--- config.mk ---
export PLATFORM = asap7
export DESIGN_NAME = ifu_pc
export DESIGN_NICKNAME = d
export VERILOG_FILES = /design/src/rtl/ifu_pkg.sv /design/src/rtl/ifu_fetch_buf.sv /design/src/rtl/ifu_pc.sv
export SDC_FILE = /design/constraint.sdc
export NUM_CORES = 1
export LEC_CHECK = 0
export BUFFER_PORTS_ARGS = -buffer_cell BUFx2_ASAP7_75t_R
export CORE_ASPECT_RATIO = 0.75
export CORE_UTILIZATION = 52
export CORNER = WC
export CTS_CLUSTER_SIZE = 24
export DETAILED_ROUTE_END_ITERATION = 10
export PLACE_DENSITY = 0.81
export SLEW_MARGIN = 20
export SYNTH_ARGS = -nofsm -noshare
export SYNTH_HDL_FRONTEND = slang
export SYNTH_SLANG_ARGS = --single-unit
--- constraint.sdc ---
# times in ps, capacitances in fF
create_clock -name clk -period 960 [get_ports clk]
set_clock_uncertainty 10 [all_clocks]
set_input_delay 288 -clock clk [delete_from_list [all_inputs] [get_ports clk]]
set_output_delay 288 -clock clk [all_outputs]
set_load 0.5 [all_outputs]
--- src/rtl/ifu_pkg.sv ---
// Shared definitions for the instruction-fetch front end (ifu_pc).
//   ifu_state_e : fetch FSM state encoding (IDLE, RUN, HALTED)
//   PC_STEP     : sequential PC increment in bytes
//   NOP_INSTR   : value the fetch buffer holds out of reset
package ifu_pkg;

    typedef enum logic [1:0] {
        IDLE   = 2'd0,
        RUN    = 2'd1,
        HALTED = 2'd2
    } ifu_state_e;

    localparam logic [31:0] PC_STEP   = 32'd4;
    localparam logic [31:0] NOP_INSTR = 32'h0000_0000;

endpackage

--- src/rtl/ifu_fetch_buf.sv ---
// One-entry fetch buffer presenting an instruction and its PC to decode over valid/ready.
//   clk, rst_n           : clock, async active-low reset
//   load                 : capture load_instr/load_pc, mark valid
//   load_instr, load_pc  : incoming instruction word and its PC
//   flush                : drop the entry (wins over load and pop)
//   out_ready            : decode accepts the entry this cycle
//   out_valid            : entry present
//   out_instr, out_pc    : buffered instruction and PC
module ifu_fetch_buf
    import ifu_pkg::*;
(
    input  logic        clk,
    input  logic        rst_n,
    input  logic        load,
    input  logic [31:0] load_instr,
    input  logic [31:0] load_pc,
    input  logic        flush,
    input  logic        out_ready,
    output logic        out_valid,
    output logic [31:0] out_instr,
    output logic [31:0] out_pc
);

    logic        valid_q, valid_d;
    logic [31:0] instr_q, instr_d;
    logic [31:0] pc_q, pc_d;

    always_comb begin
        valid_d = valid_q;
        instr_d = instr_q;
        pc_d    = pc_q;
        if (flush) begin
            valid_d = 1'b0;
        end else if (load) begin
            valid_d = 1'b1;
            instr_d = load_instr;
            pc_d    = load_pc;
        end else if (valid_q && out_ready) begin
            valid_d = 1'b0;
        end
    end

    always_ff @(posedge clk or negedge rst_n) begin
        if (!rst_n) begin
            valid_q <= 1'b0;
            instr_q <= NOP_INSTR;
            pc_q    <= 32'h0;
        end else begin
            valid_q <= valid_d;
            instr_q <= instr_d;
            pc_q    <= pc_d;
        end
    end

    assign out_valid = valid_q;
    assign out_instr = instr_q;
    assign out_pc    = pc_q;

endmodule

--- src/rtl/ifu_pc.sv ---
// Instruction-fetch front end: owns the PC, addresses im_1k, buffers the fetched word
// with its PC for decode, and applies redirects and halt requests.
//   clk, rst_n               : clock, async active-low reset
//   im_addr / im_dout        : instruction memory byte address / returned word
//   redir_valid, redir_pc    : redirect request and target
//   halt                     : level-sensitive stop-fetch request
//   out_valid/out_ready      : handshake to decode; out_instr/out_pc carry the entry
//   pc                       : current fetch PC
// Build option IFU_ALIGN_CHECK_EN: adds sticky output fetch_err; a misaligned redirect
// target halts fetch and leaves pc unchanged. Without it, target bits [1:0] are cleared.
module ifu_pc
    import ifu_pkg::*;
#(
    parameter logic [31:0] RESET_PC = 32'h0000_0000,
    parameter int unsigned IM_AW    = 10
) (
    input  logic             clk,
    input  logic             rst_n,
    output logic [IM_AW-1:0] im_addr,
    input  logic [31:0]      im_dout,
    input  logic             redir_valid,
    input  logic [31:0]      redir_pc,
    input  logic             halt,
    output logic             out_valid,
    input  logic             out_ready,
    output logic [31:0]      out_instr,
    output logic [31:0]      out_pc,
`ifdef IFU_ALIGN_CHECK_EN
    output logic             fetch_err,
`endif
    output logic [31:0]      pc
);

    ifu_state_e  state_q, state_d;
    logic [31:0] pc_q, pc_d;
    logic        buf_load;
    logic        buf_flush;
    logic        cap;
    logic        redir_bad;
    logic [31:0] redir_tgt;

`ifdef IFU_ALIGN_CHECK_EN
    logic err_q, err_d;
    assign redir_tgt = redir_pc;
    assign redir_bad = |redir_pc[1:0];
`else
    assign redir_tgt = redir_pc & ~32'h3;
    assign redir_bad = 1'b0;
`endif

    // Buffer can take a new word when empty or being drained this cycle.
    assign cap = !out_valid || out_ready;

    always_comb begin
        state_d   = state_q;
        pc_d      = pc_q;
        buf_load  = 1'b0;
        buf_flush = 1'b0;
`ifdef IFU_ALIGN_CHECK_EN
        err_d     = err_q;
`endif
        unique case (state_q)
            IDLE: begin
                state_d = RUN;
            end
            RUN: begin
                if (redir_valid) begin
                    // Redirect beats capture and kills any unaccepted entry.
                    buf_flush = 1'b1;
                    if (redir_bad) begin
`ifdef IFU_ALIGN_CHECK_EN
                        err_d = 1'b1;
`endif
                        state_d = HALTED;
                    end else begin
                        pc_d = redir_tgt;
                        if (halt) begin
                            state_d = HALTED;
                        end
                    end
                end else if (halt) begin
                    // Stay in RUN until the pending entry has been handed off.
                    if (cap) begin
                        state_d = HALTED;
                    end
                end else if (cap) begin
                    buf_load = 1'b1;
                    pc_d     = pc_q + PC_STEP;
                end
            end
            HALTED: begin
                if (redir_valid && !halt) begin
                    buf_flush = 1'b1;
                    if (redir_bad) begin
`ifdef IFU_ALIGN_CHECK_EN
                        err_d = 1'b1;
`endif
                    end else begin
                        pc_d    = redir_tgt;
                        state_d = RUN;
                    end
                end
            end
            default: begin
                state_d = IDLE;
            end
        endcase
    end

    always_ff @(posedge clk or negedge rst_n) begin
        if (!rst_n) begin
            state_q <= IDLE;
            pc_q    <= RESET_PC;
        end else begin
            state_q <= state_d;
            pc_q    <= pc_d;
        end
    end

`ifdef IFU_ALIGN_CHECK_EN
    always_ff @(posedge clk or negedge rst_n) begin
        if (!rst_n) begin
            err_q <= 1'b0;
        end else begin
            err_q <= err_d;
        end
    end

    assign fetch_err = err_q;
`endif

    ifu_fetch_buf u_buf (
        .clk        (clk),
        .rst_n      (rst_n),
        .load       (buf_load),
        .load_instr (im_dout),
        .load_pc    (pc_q),
        .flush      (buf_flush),
        .out_ready  (out_ready),
        .out_valid  (out_valid),
        .out_instr  (out_instr),
        .out_pc     (out_pc)
    );

    assign pc      = pc_q;
    assign im_addr = pc_q[IM_AW-1:0];

endmodule

--- asap7_excerpts/config.mk ---
# From asap7/config.mk (excerpt)
# A value set with ?= is a default, which the design's own settings replace.
export DONT_USE_CELLS          = *x1p*_ASAP7* *xp*_ASAP7*
export DONT_USE_CELLS          += SDF* ICG*
export IO_PLACER_H             ?= M4
export IO_PLACER_V             ?= M5
export MIN_ROUTING_LAYER       ?= M2
export MIN_CLK_ROUTING_LAYER   ?= M4
export MAX_ROUTING_LAYER       ?= M7
--- asap7_excerpts/tech.lef ---
# From asap7/lef/asap7_tech_1x_201209.lef (excerpt)
LAYER M1
  TYPE ROUTING ;
  DIRECTION VERTICAL ;
  PITCH 0.036 ;
  WIDTH 0.018 ;
END M1
LAYER M2
  TYPE ROUTING ;
  DIRECTION HORIZONTAL ;
  WIDTH 0.018 ;
  PITCH 0.045 0.036 ;
END M2
LAYER M3
  TYPE ROUTING ;
  DIRECTION VERTICAL ;
  PITCH 0.036 ;
  WIDTH 0.018 ;
END M3
LAYER M4
  TYPE ROUTING ;
  DIRECTION HORIZONTAL ;
  PITCH 0.048 ;
  WIDTH 0.024 ;
END M4
LAYER M5
  TYPE ROUTING ;
  DIRECTION VERTICAL ;
  PITCH 0.048 ;
  WIDTH 0.024 ;
END M5
LAYER M6
  TYPE ROUTING ;
  DIRECTION HORIZONTAL ;
  PITCH 0.064 ;
  WIDTH 0.032 ;
END M6
LAYER M7
  TYPE ROUTING ;
  DIRECTION VERTICAL ;
  PITCH 0.064 ;
  WIDTH 0.032 ;
  TYPE ROUTING ;
  DIRECTION VERTICAL ;
END M7
# From asap7/lef/asap7sc7p5t_28_R_1x_220121a.lef (excerpt)
SITE asap7sc7p5t
  CLASS CORE ;
  SIZE 0.054 BY 0.270 ;
END asap7sc7p5t
--- asap7_excerpts/setRC.tcl ---
# From asap7/setRC.tcl (excerpt)
# Resistance in kohm and capacitance in fF, per um of wire. Final timing uses extracted values instead.
set_layer_rc -layer M2 -resistance 4.62311E-02 -capacitance 1.84542E-01
set_layer_rc -layer M3 -resistance 3.63251E-02 -capacitance 1.53955E-01
set_layer_rc -layer M4 -resistance 2.03083E-02 -capacitance 1.89434E-01
set_layer_rc -layer M5 -resistance 1.93005E-02 -capacitance 1.71593E-01
set_layer_rc -layer M6 -resistance 1.18619E-02 -capacitance 1.76146E-01
set_layer_rc -layer M7 -resistance 1.25311E-02 -capacitance 1.47030E-01
set_wire_rc -signal -resistance 3.23151E-02 -capacitance 1.73323E-01
set_wire_rc -clock -resistance 5.13971E-02 -capacitance 1.44549E-01
--- asap7_excerpts/cells.lib ---
/* Parts of the Liberty data used for synthesis and timing (excerpt, values as in the source). It
   holds, for a selection of cell families, the type with the most instances after synthesis. It
   also covers part of the worst setup path after layout. Some of that path's arcs have their delay
   table, with only the index points near the path's slews and loads. All files have the units and
   conditions of the first. Everything else is left out. */
/* asap7/lib/NLDM/asap7sc7p5t_AO_RVT_SS_nldm_211120.lib.gz */
library (asap7sc7p5t_AO_RVT_SS_nldm_211120) {
  delay_model : table_lookup;
  capacitive_load_unit (1,ff);
  leakage_power_unit : "1pW";
  time_unit : "1ps";
  voltage_unit : "1V";
  nom_temperature : 100;
  nom_voltage : 0.63;
  operating_conditions (PVT_0P63V_100C) {
    process : 1;
    temperature : 100;
    voltage : 0.63;
  }
  cell (AO21x1_ASAP7_75t_R) {
    area : 0.08748;
    leakage_power () {
      value : 1595.57;
    }
    pin (Y) {
      direction : output;
      function : "(A1 * A2) + (B)";
      max_capacitance : 46.08;
    }
    pin (A1) {
      direction : input;
      capacitance : 0.514506;
    }
    pin (A2) {
      direction : input;
      capacitance : 0.528252;
    }
    pin (B) {
      direction : input;
      capacitance : 0.529141;
    }
  }
}
/* asap7/lib/NLDM/asap7sc7p5t_INVBUF_RVT_SS_nldm_220122.lib.gz */
library (asap7sc7p5t_INVBUF_RVT_SS_nldm_211120) {
  lu_table_template (delay_template_7x7_x1) {
    variable_1 : input_net_transition;
    variable_2 : total_output_net_capacitance;
  }
  cell (BUFx2_ASAP7_75t_R) {
    area : 0.0729;
    leakage_power () {
      value : 1885.9;
    }
    pin (Y) {
      direction : output;
      function : "A";
      max_capacitance : 92.16;
      timing () {
        related_pin : "A";
        timing_sense : positive_unate;
        timing_type : combinational;
        cell_rise (delay_template_7x7_x1) {
          index_1 ("40, 80, 160");
          index_2 ("1.44, 2.88");
          values ( \
            "36.702, 41.9959", \
            "46.8935, 52.3365", \
            "60.9308, 66.7068" \
          );
        }
      }
    }
    pin (A) {
      direction : input;
      capacitance : 0.5065;
    }
  }
  cell (INVx1_ASAP7_75t_R) {
    area : 0.04374;
    leakage_power () {
      value : 707.158;
    }
    pin (Y) {
      direction : output;
      function : "!A";
      max_capacitance : 46.08;
      timing () {
        related_pin : "A";
        timing_sense : negative_unate;
        timing_type : combinational;
        cell_rise (delay_template_7x7_x1) {
          index_1 ("80, 160");
          index_2 ("1.44, 2.88, 5.76");
          values ( \
            "36.0015, 49.924, 70.5385", \
            "47.861, 67.3146, 96.2208" \
          );
        }
      }
    }
    pin (A) {
      direction : input;
      capacitance : 0.578766;
    }
  }
}
/* asap7/lib/NLDM/asap7sc7p5t_OA_RVT_SS_nldm_211120.lib.gz */
library (asap7sc7p5t_OA_RVT_SS_nldm_211120) {
  cell (OA21x2_ASAP7_75t_R) {
    area : 0.10206;
    leakage_power () {
      value : 2495.68;
    }
    pin (Y) {
      direction : output;
      function : "(A1 * B) + (A2 * B)";
      max_capacitance : 92.16;
    }
    pin (A1) {
      direction : input;
      capacitance : 0.513005;
    }
    pin (A2) {
      direction : input;
      capacitance : 0.542924;
    }
    pin (B) {
      direction : input;
      capacitance : 0.531608;
    }
  }
}
/* asap7/lib/NLDM/asap7sc7p5t_SEQ_RVT_SS_nldm_220123.lib */
library (asap7sc7p5t_SEQ_RVT_SS_nldm_220123) {
  lu_table_template (delay_template_7x7) {
    variable_1 : input_net_transition;
    variable_2 : total_output_net_capacitance;
  }
  cell (DFFASRHQNx1_ASAP7_75t_R) {
    area : 0.37908;
    leakage_power () {
      value : 4004.39;
    }
    pin (QN) {
      direction : output;
      function : "IQN";
      max_capacitance : 46.08;
      timing () {
        related_pin : "CLK";
        timing_sense : non_unate;
        timing_type : rising_edge;
        cell_fall (delay_template_7x7) {
          index_1 ("10, 20, 40, 80");
          index_2 ("5.76, 11.52");
          values ( \
            "126.286, 158.988", \
            "129.978, 162.66", \
            "136.878, 169.595", \
            "147.952, 180.674" \
          );
        }
      }
    }
    pin (CLK) {
      direction : input;
      capacitance : 0.433982;
    }
    pin (D) {
      direction : input;
      capacitance : 0.527811;
    }
    pin (RESETN) {
      direction : input;
      capacitance : 0.704025;
    }
    pin (SETN) {
      direction : input;
      capacitance : 1.02641;
    }
    ff (IQN,IQNN) {
      clear : "!SETN";
      clocked_on : "CLK";
      next_state : "!D";
      preset : "!RESETN";
    }
  }
}
======== Use of the excerpt's cells after synthesis ========
cells by type
  cell type         number  total area (um^2)
  INVx1             97      4.243
  DFFASRHQNx1       95      36.013
  AO21x1            66      5.774
  OA21x2            45      4.593
  BUFx2             45      3.280
  other types (21)  189     19.668
  all cells         537     73.571

======== Worst setup path after layout, arc by arc ========
Extracted parasitics: loads include the wires, and delays are computed at the effective capacitance, not at the whole load.
start of the path
  kind .................................... reg-to-output
  clock arrival at the launching flip-flop .. 95.1 ps
arc by arc
  cell type    arc      transitions  wire delay to the input (ps)  slew at the input (ps)  output load (fF)  cell delay (ps)
  DFFASRHQNx1  CLK->QN  rise->fall   0.0                           39.5                    6.19              138.7
  INVx1        A->Y     fall->rise   1.2                           93.5                    2.02              43.8
  BUFx2        A->Y     rise->rise   0.3                           54.3                    0.67              37.5
at the end point
  arrival ................................. 316.7 ps
  required time ........................... 662.0 ps
  setup slack ............................. 345.3 ps

==> run_summary.xml <==
<?xml version="1.0" encoding="UTF-8"?>
<metrics>
  <group name="global_routing">
    <metric name="pin_count_of_the_biggest_net_entering_global_routing" unit="">72</metric>
    <metric name="globalRoute.totalOverflow" unit="">0</metric>
    <metric name="track_usage" unit="%">10.5</metric>
    <metric name="grt_pass1_vias" unit="">5397</metric>
    <metric name="grt_pass1_wl" unit="um">2650</metric>
  </group>
  <group name="clocking">
    <metric name="cts.reportedPaths.clkPinSlew" unit="ps">39</metric>
    <metric name="cts_tree" unit="">built</metric>
    <metric name="cts-htree-levels" unit="">3</metric>
    <metric name="cts_hold_buffers" unit="">0</metric>
    <metric name="cts_buffers" unit="">9</metric>
    <metric name="cts-root-buf" unit="">BUFx4</metric>
    <metric name="cts.repair.resized" unit="">0</metric>
    <metric name="cts.sinks" unit="">95</metric>
    <metric name="worst_skew_late_latency" unit="ps">96</metric>
    <metric name="clock_path_buffers" unit="">2</metric>
    <metric name="cts_post_setup_buffers_inserted" unit="">0</metric>
  </group>
  <group name="power_and_ir_drop">
    <metric name="sw_pwr" unit="uW">171</metric>
    <metric name="share_of_total_power_in_combinational_logic" unit="%">48.8</metric>
    <metric name="clkPwrFrac" unit="%">10.9</metric>
    <metric name="peakVddDrop" unit="V">0.00156</metric>
    <metric name="sw_frac_of_total" unit="%">35.6</metric>
    <metric name="total_leakage_power" unit="nW">840</metric>
    <metric name="seq_power_share" unit="%">40.3</metric>
    <metric name="power_density" unit="mW/mm^2">5230</metric>
    <metric name="p_int" unit="uW">309</metric>
  </group>
  <group name="synth">
    <metric name="post_synth_instance_area" unit="um^2">73.6</metric>
    <metric name="yosys.cell_count.top_type" unit="">INVx1</metric>
    <metric name="ys.warnings.count" unit="">1</metric>
    <metric name="syn_area_per_cell" unit="um^2">0.137</metric>
    <metric name="ys_ff_latch" unit="">95</metric>
    <metric name="postSynth.topFlopCell" unit="">DFFASRHQNx1</metric>
    <metric name="post_synth_inst_count" unit="">537</metric>
    <metric name="yosysTopAreaCellShare" unit="%">48.9</metric>
    <metric name="most_numerous_cell_types_in_the_synthesized_netlist" unit="">97 x INVx1, 95 x DFFASRHQNx1, 66 x AO21x1</metric>
    <metric name="synth-seq-area-share" unit="%">48.9</metric>
    <metric name="synth.largest_area_cell" unit="">DFFASRHQNx1</metric>
    <metric name="synth.area.top_cells" unit="">DFFASRHQNx1 49%, AO21x1 7.8%, OA21x2 6.2%</metric>
    <metric name="synthDistinctLibCells" unit="">26</metric>
    <metric name="share_of_flip_flops_with_an_asynchronous_set_or_reset" unit="%">100</metric>
  </group>
  <group name="drt">
    <metric name="total_length_of_routed_m3_wires" unit="um">738</metric>
    <metric name="drc_errors" unit="">0</metric>
    <metric name="route.final.wire_length" unit="um">1640</metric>
    <metric name="drt_pass1_iterations" unit="">4</metric>
    <metric name="detail_route.wirelength.m2" unit="um">571</metric>
    <metric name="number_of_nets_with_antenna_violations_after_routing" unit="">0</metric>
    <metric name="routed_via_density" unit="">6.67</metric>
    <metric name="highest_layer" unit="">M5</metric>
    <metric name="violation_count_after_the_first_detailed_routing_iteration" unit="">124</metric>
    <metric name="detailroute.wirelength.m4" unit="um">228</metric>
    <metric name="detailroute.via_count" unit="">5708</metric>
    <metric name="wl_per_cell" unit="um">1.92</metric>
  </group>
  <group name="setup_path">
    <metric name="timing.setup.critical_path_class" unit="">reg -&gt; out</metric>
    <metric name="largest_fanout_of_any_net_on_the_critical_path" unit="">8</metric>
    <metric name="setup.worst_path.start_class" unit="">register</metric>
    <metric name="crit_path_top_delay_cell" unit="">DFFASRHQNx1</metric>
    <metric name="regToRegSetupSlack" unit="ps">424</metric>
    <metric name="slowest_delay" unit="ps">139</metric>
    <metric name="timing.critical_path.to_type" unit="">primary output</metric>
    <metric name="critPathRequiredTime" unit="ps">662</metric>
    <metric name="path_cells" unit="">INVx1, BUFx2</metric>
    <metric name="crit_arrival" unit="ps">317</metric>
  </group>
  <group name="placement">
    <metric name="port_buffers" unit="">167</metric>
    <metric name="finalWeightedCongestion" unit="">0.563</metric>
    <metric name="hpwlAfterDp" unit="um">1220</metric>
  </group>
  <group name="layout">
    <metric name="antenna-diode-count" unit="">0</metric>
    <metric name="fillerInstances" unit="">729</metric>
    <metric name="finish.net_count" unit="">846</metric>
    <metric name="multi_input_comb_area" unit="um^2">29.6</metric>
    <metric name="area_growth_syn_to_layout" unit="%">24.9</metric>
    <metric name="layout-drive-gt1-share" unit="%">38.2</metric>
    <metric name="seqCellArea" unit="um^2">36.0</metric>
    <metric name="post_route_utilization" unit="%">67.3</metric>
  </group>
  <group name="sta">
    <metric name="period_share" unit="%">64.0</metric>
    <metric name="worst_slew_pin_slew" unit="ps">242</metric>
    <metric name="period_needed" unit="ps">615</metric>
    <metric name="rsz0062_at_grt" unit="">no</metric>
    <metric name="fmax" unit="MHz">1630</metric>
    <metric name="setup_viol_count_final" unit="">0</metric>
    <metric name="finalHoldViolations" unit="">0</metric>
    <metric name="timing.final.max_slew_violations" unit="">0</metric>
    <metric name="slew-limit-headroom" unit="%">24.2</metric>
    <metric name="timing.setup.tns" unit="ps">0</metric>
  </group>
  <group name="status">
    <metric name="status" unit="">complete, no violations</metric>
  </group>
  <group name="floorplanning">
    <metric name="die_height" unit="um">12.3</metric>
    <metric name="start_util" unit="%">53.9</metric>
    <metric name="die_area" unit="um^2">194</metric>
    <metric name="fp.dieW" unit="um">15.7</metric>
    <metric name="num_io_pins" unit="">176</metric>
    <metric name="placeableCoreArea" unit="um^2">136</metric>
    <metric name="core.rowCount" unit="">37</metric>
  </group>
  <group name="hold_path">
    <metric name="hp-class" unit="">reg -&gt; reg</metric>
  </group>
  <group name="flow_run">
    <metric name="maxCapViolCount" unit="">0</metric>
  </group>
</metrics>
layout make-up:
cell class | instances | area share (%)
clock buffers | 14 | 1.68
clock inverters | 2 | 0.159
inverters | 97 | 4.62
multi-input cells | 294 | 32.2
flip-flops and latches | 95 | 39.2
well taps | 74 | 2.35
tie cells | 101 | 4.81
repair buffers | 179 | 15.0
metal layers:
layer | vias to the layer above | GRT usage (%)
M2 | 3030 | 24.2
M5 | 0 | 3.98
M6 | 0 | 0
M7 | - | 0
M4 | 99 | 5.12
M3 | 447 | 19.1
M1 | 2132 | -
per-stage QoR:
step / cell area, um^2 / cells / worst slack, ps / hold slack [ps] / power, mW
floorplan: 77.9 / 636 / 339 / 71.2 / 0.361
global placement: 89.1 / 834 / 261 / 74.9 / 0.424
detailed placement: 89.1 / 834 / 254 / 76.0 / 0.429
CTS: 90.8 / 850 / 347 / 75.3 / 0.480
global route: 91.9 / 856 / 330 / 77.4 / 0.502
finish: 91.9 / 856 / 345 / 75.8 / 0.480
placed cells by master (no fill, tap or decap):
cell	n
BUFx2	172
INVx1	97
DFFASRHQNx1	95
TIEHIx1	95
AO21x1	65
OA21x2	45
AND2x2	32
OR2x2	24
NAND2x1	21
OR4x1	19
AOI22x1	19
OAI21x1	15
OR3x1	14
OAI22x1	10
BUFx4	10
OR5x1	8
TIELOx1	6
AOI21x1	5
AND3x1	4
BUFx3	4
NOR2x1	3
AO22x1	3
AND4x1	2
OA22x2	2
BUFx10	2
INVx3	2
BUFx16f	2
AO21x2	1
NOR3x1	1
AO32x1	1
BUFx6f	1
BUFx5	1
BUFx4f	1
power by group through the flow:
stage	combinational (mW)	sequential [mW]	clock [mW]
floorplan	0.173	0.188	0
global placement	0.230	0.195	0
detailed placement	0.233	0.196	0
CTS	0.234	0.193	0.0532
global route	0.249	0.197	0.0562
finish	0.234	0.193	0.0525
path summary, 6_finish.rpt:
kind                                 start                  end  depth (start not counted)
setup reg to reg                     pc[5]               pc[19]                          5
hold reg to reg            u_buf.out_pc[2]      u_buf.out_pc[2]                          1
max in group asynchronous            rst_n  u_buf.out_instr[17]                          2
hold / removal             u_buf.out_pc[2]      u_buf.out_pc[2]                          1
setup / recovery                    pc[18]               pc[18]                          2
min in group asynchronous            rst_n               pc[28]                          1
flip-flops by register name, summed over array words and instances (netlist names):
register,count
pc,30
state_q,2
u_buf.out_instr,32
u_buf.out_pc,30
u_buf.out_valid,1
kinds of logic after synthesis:
family	Yosys count	share of synthesized area [%]
other	2	0.119
AOI/OAI and AO/OA	166	24.1
and+or+nand+nor	128	16.1
buffers and inverters	146	10.8
DFF	95	48.9
critical path, delay by kind of cell, from the launching register on:
kind                   cells  cell delay [ps]
buffers and inverters      2               81
flip-flops                 1              139
(Power assumes the default switching activity.)
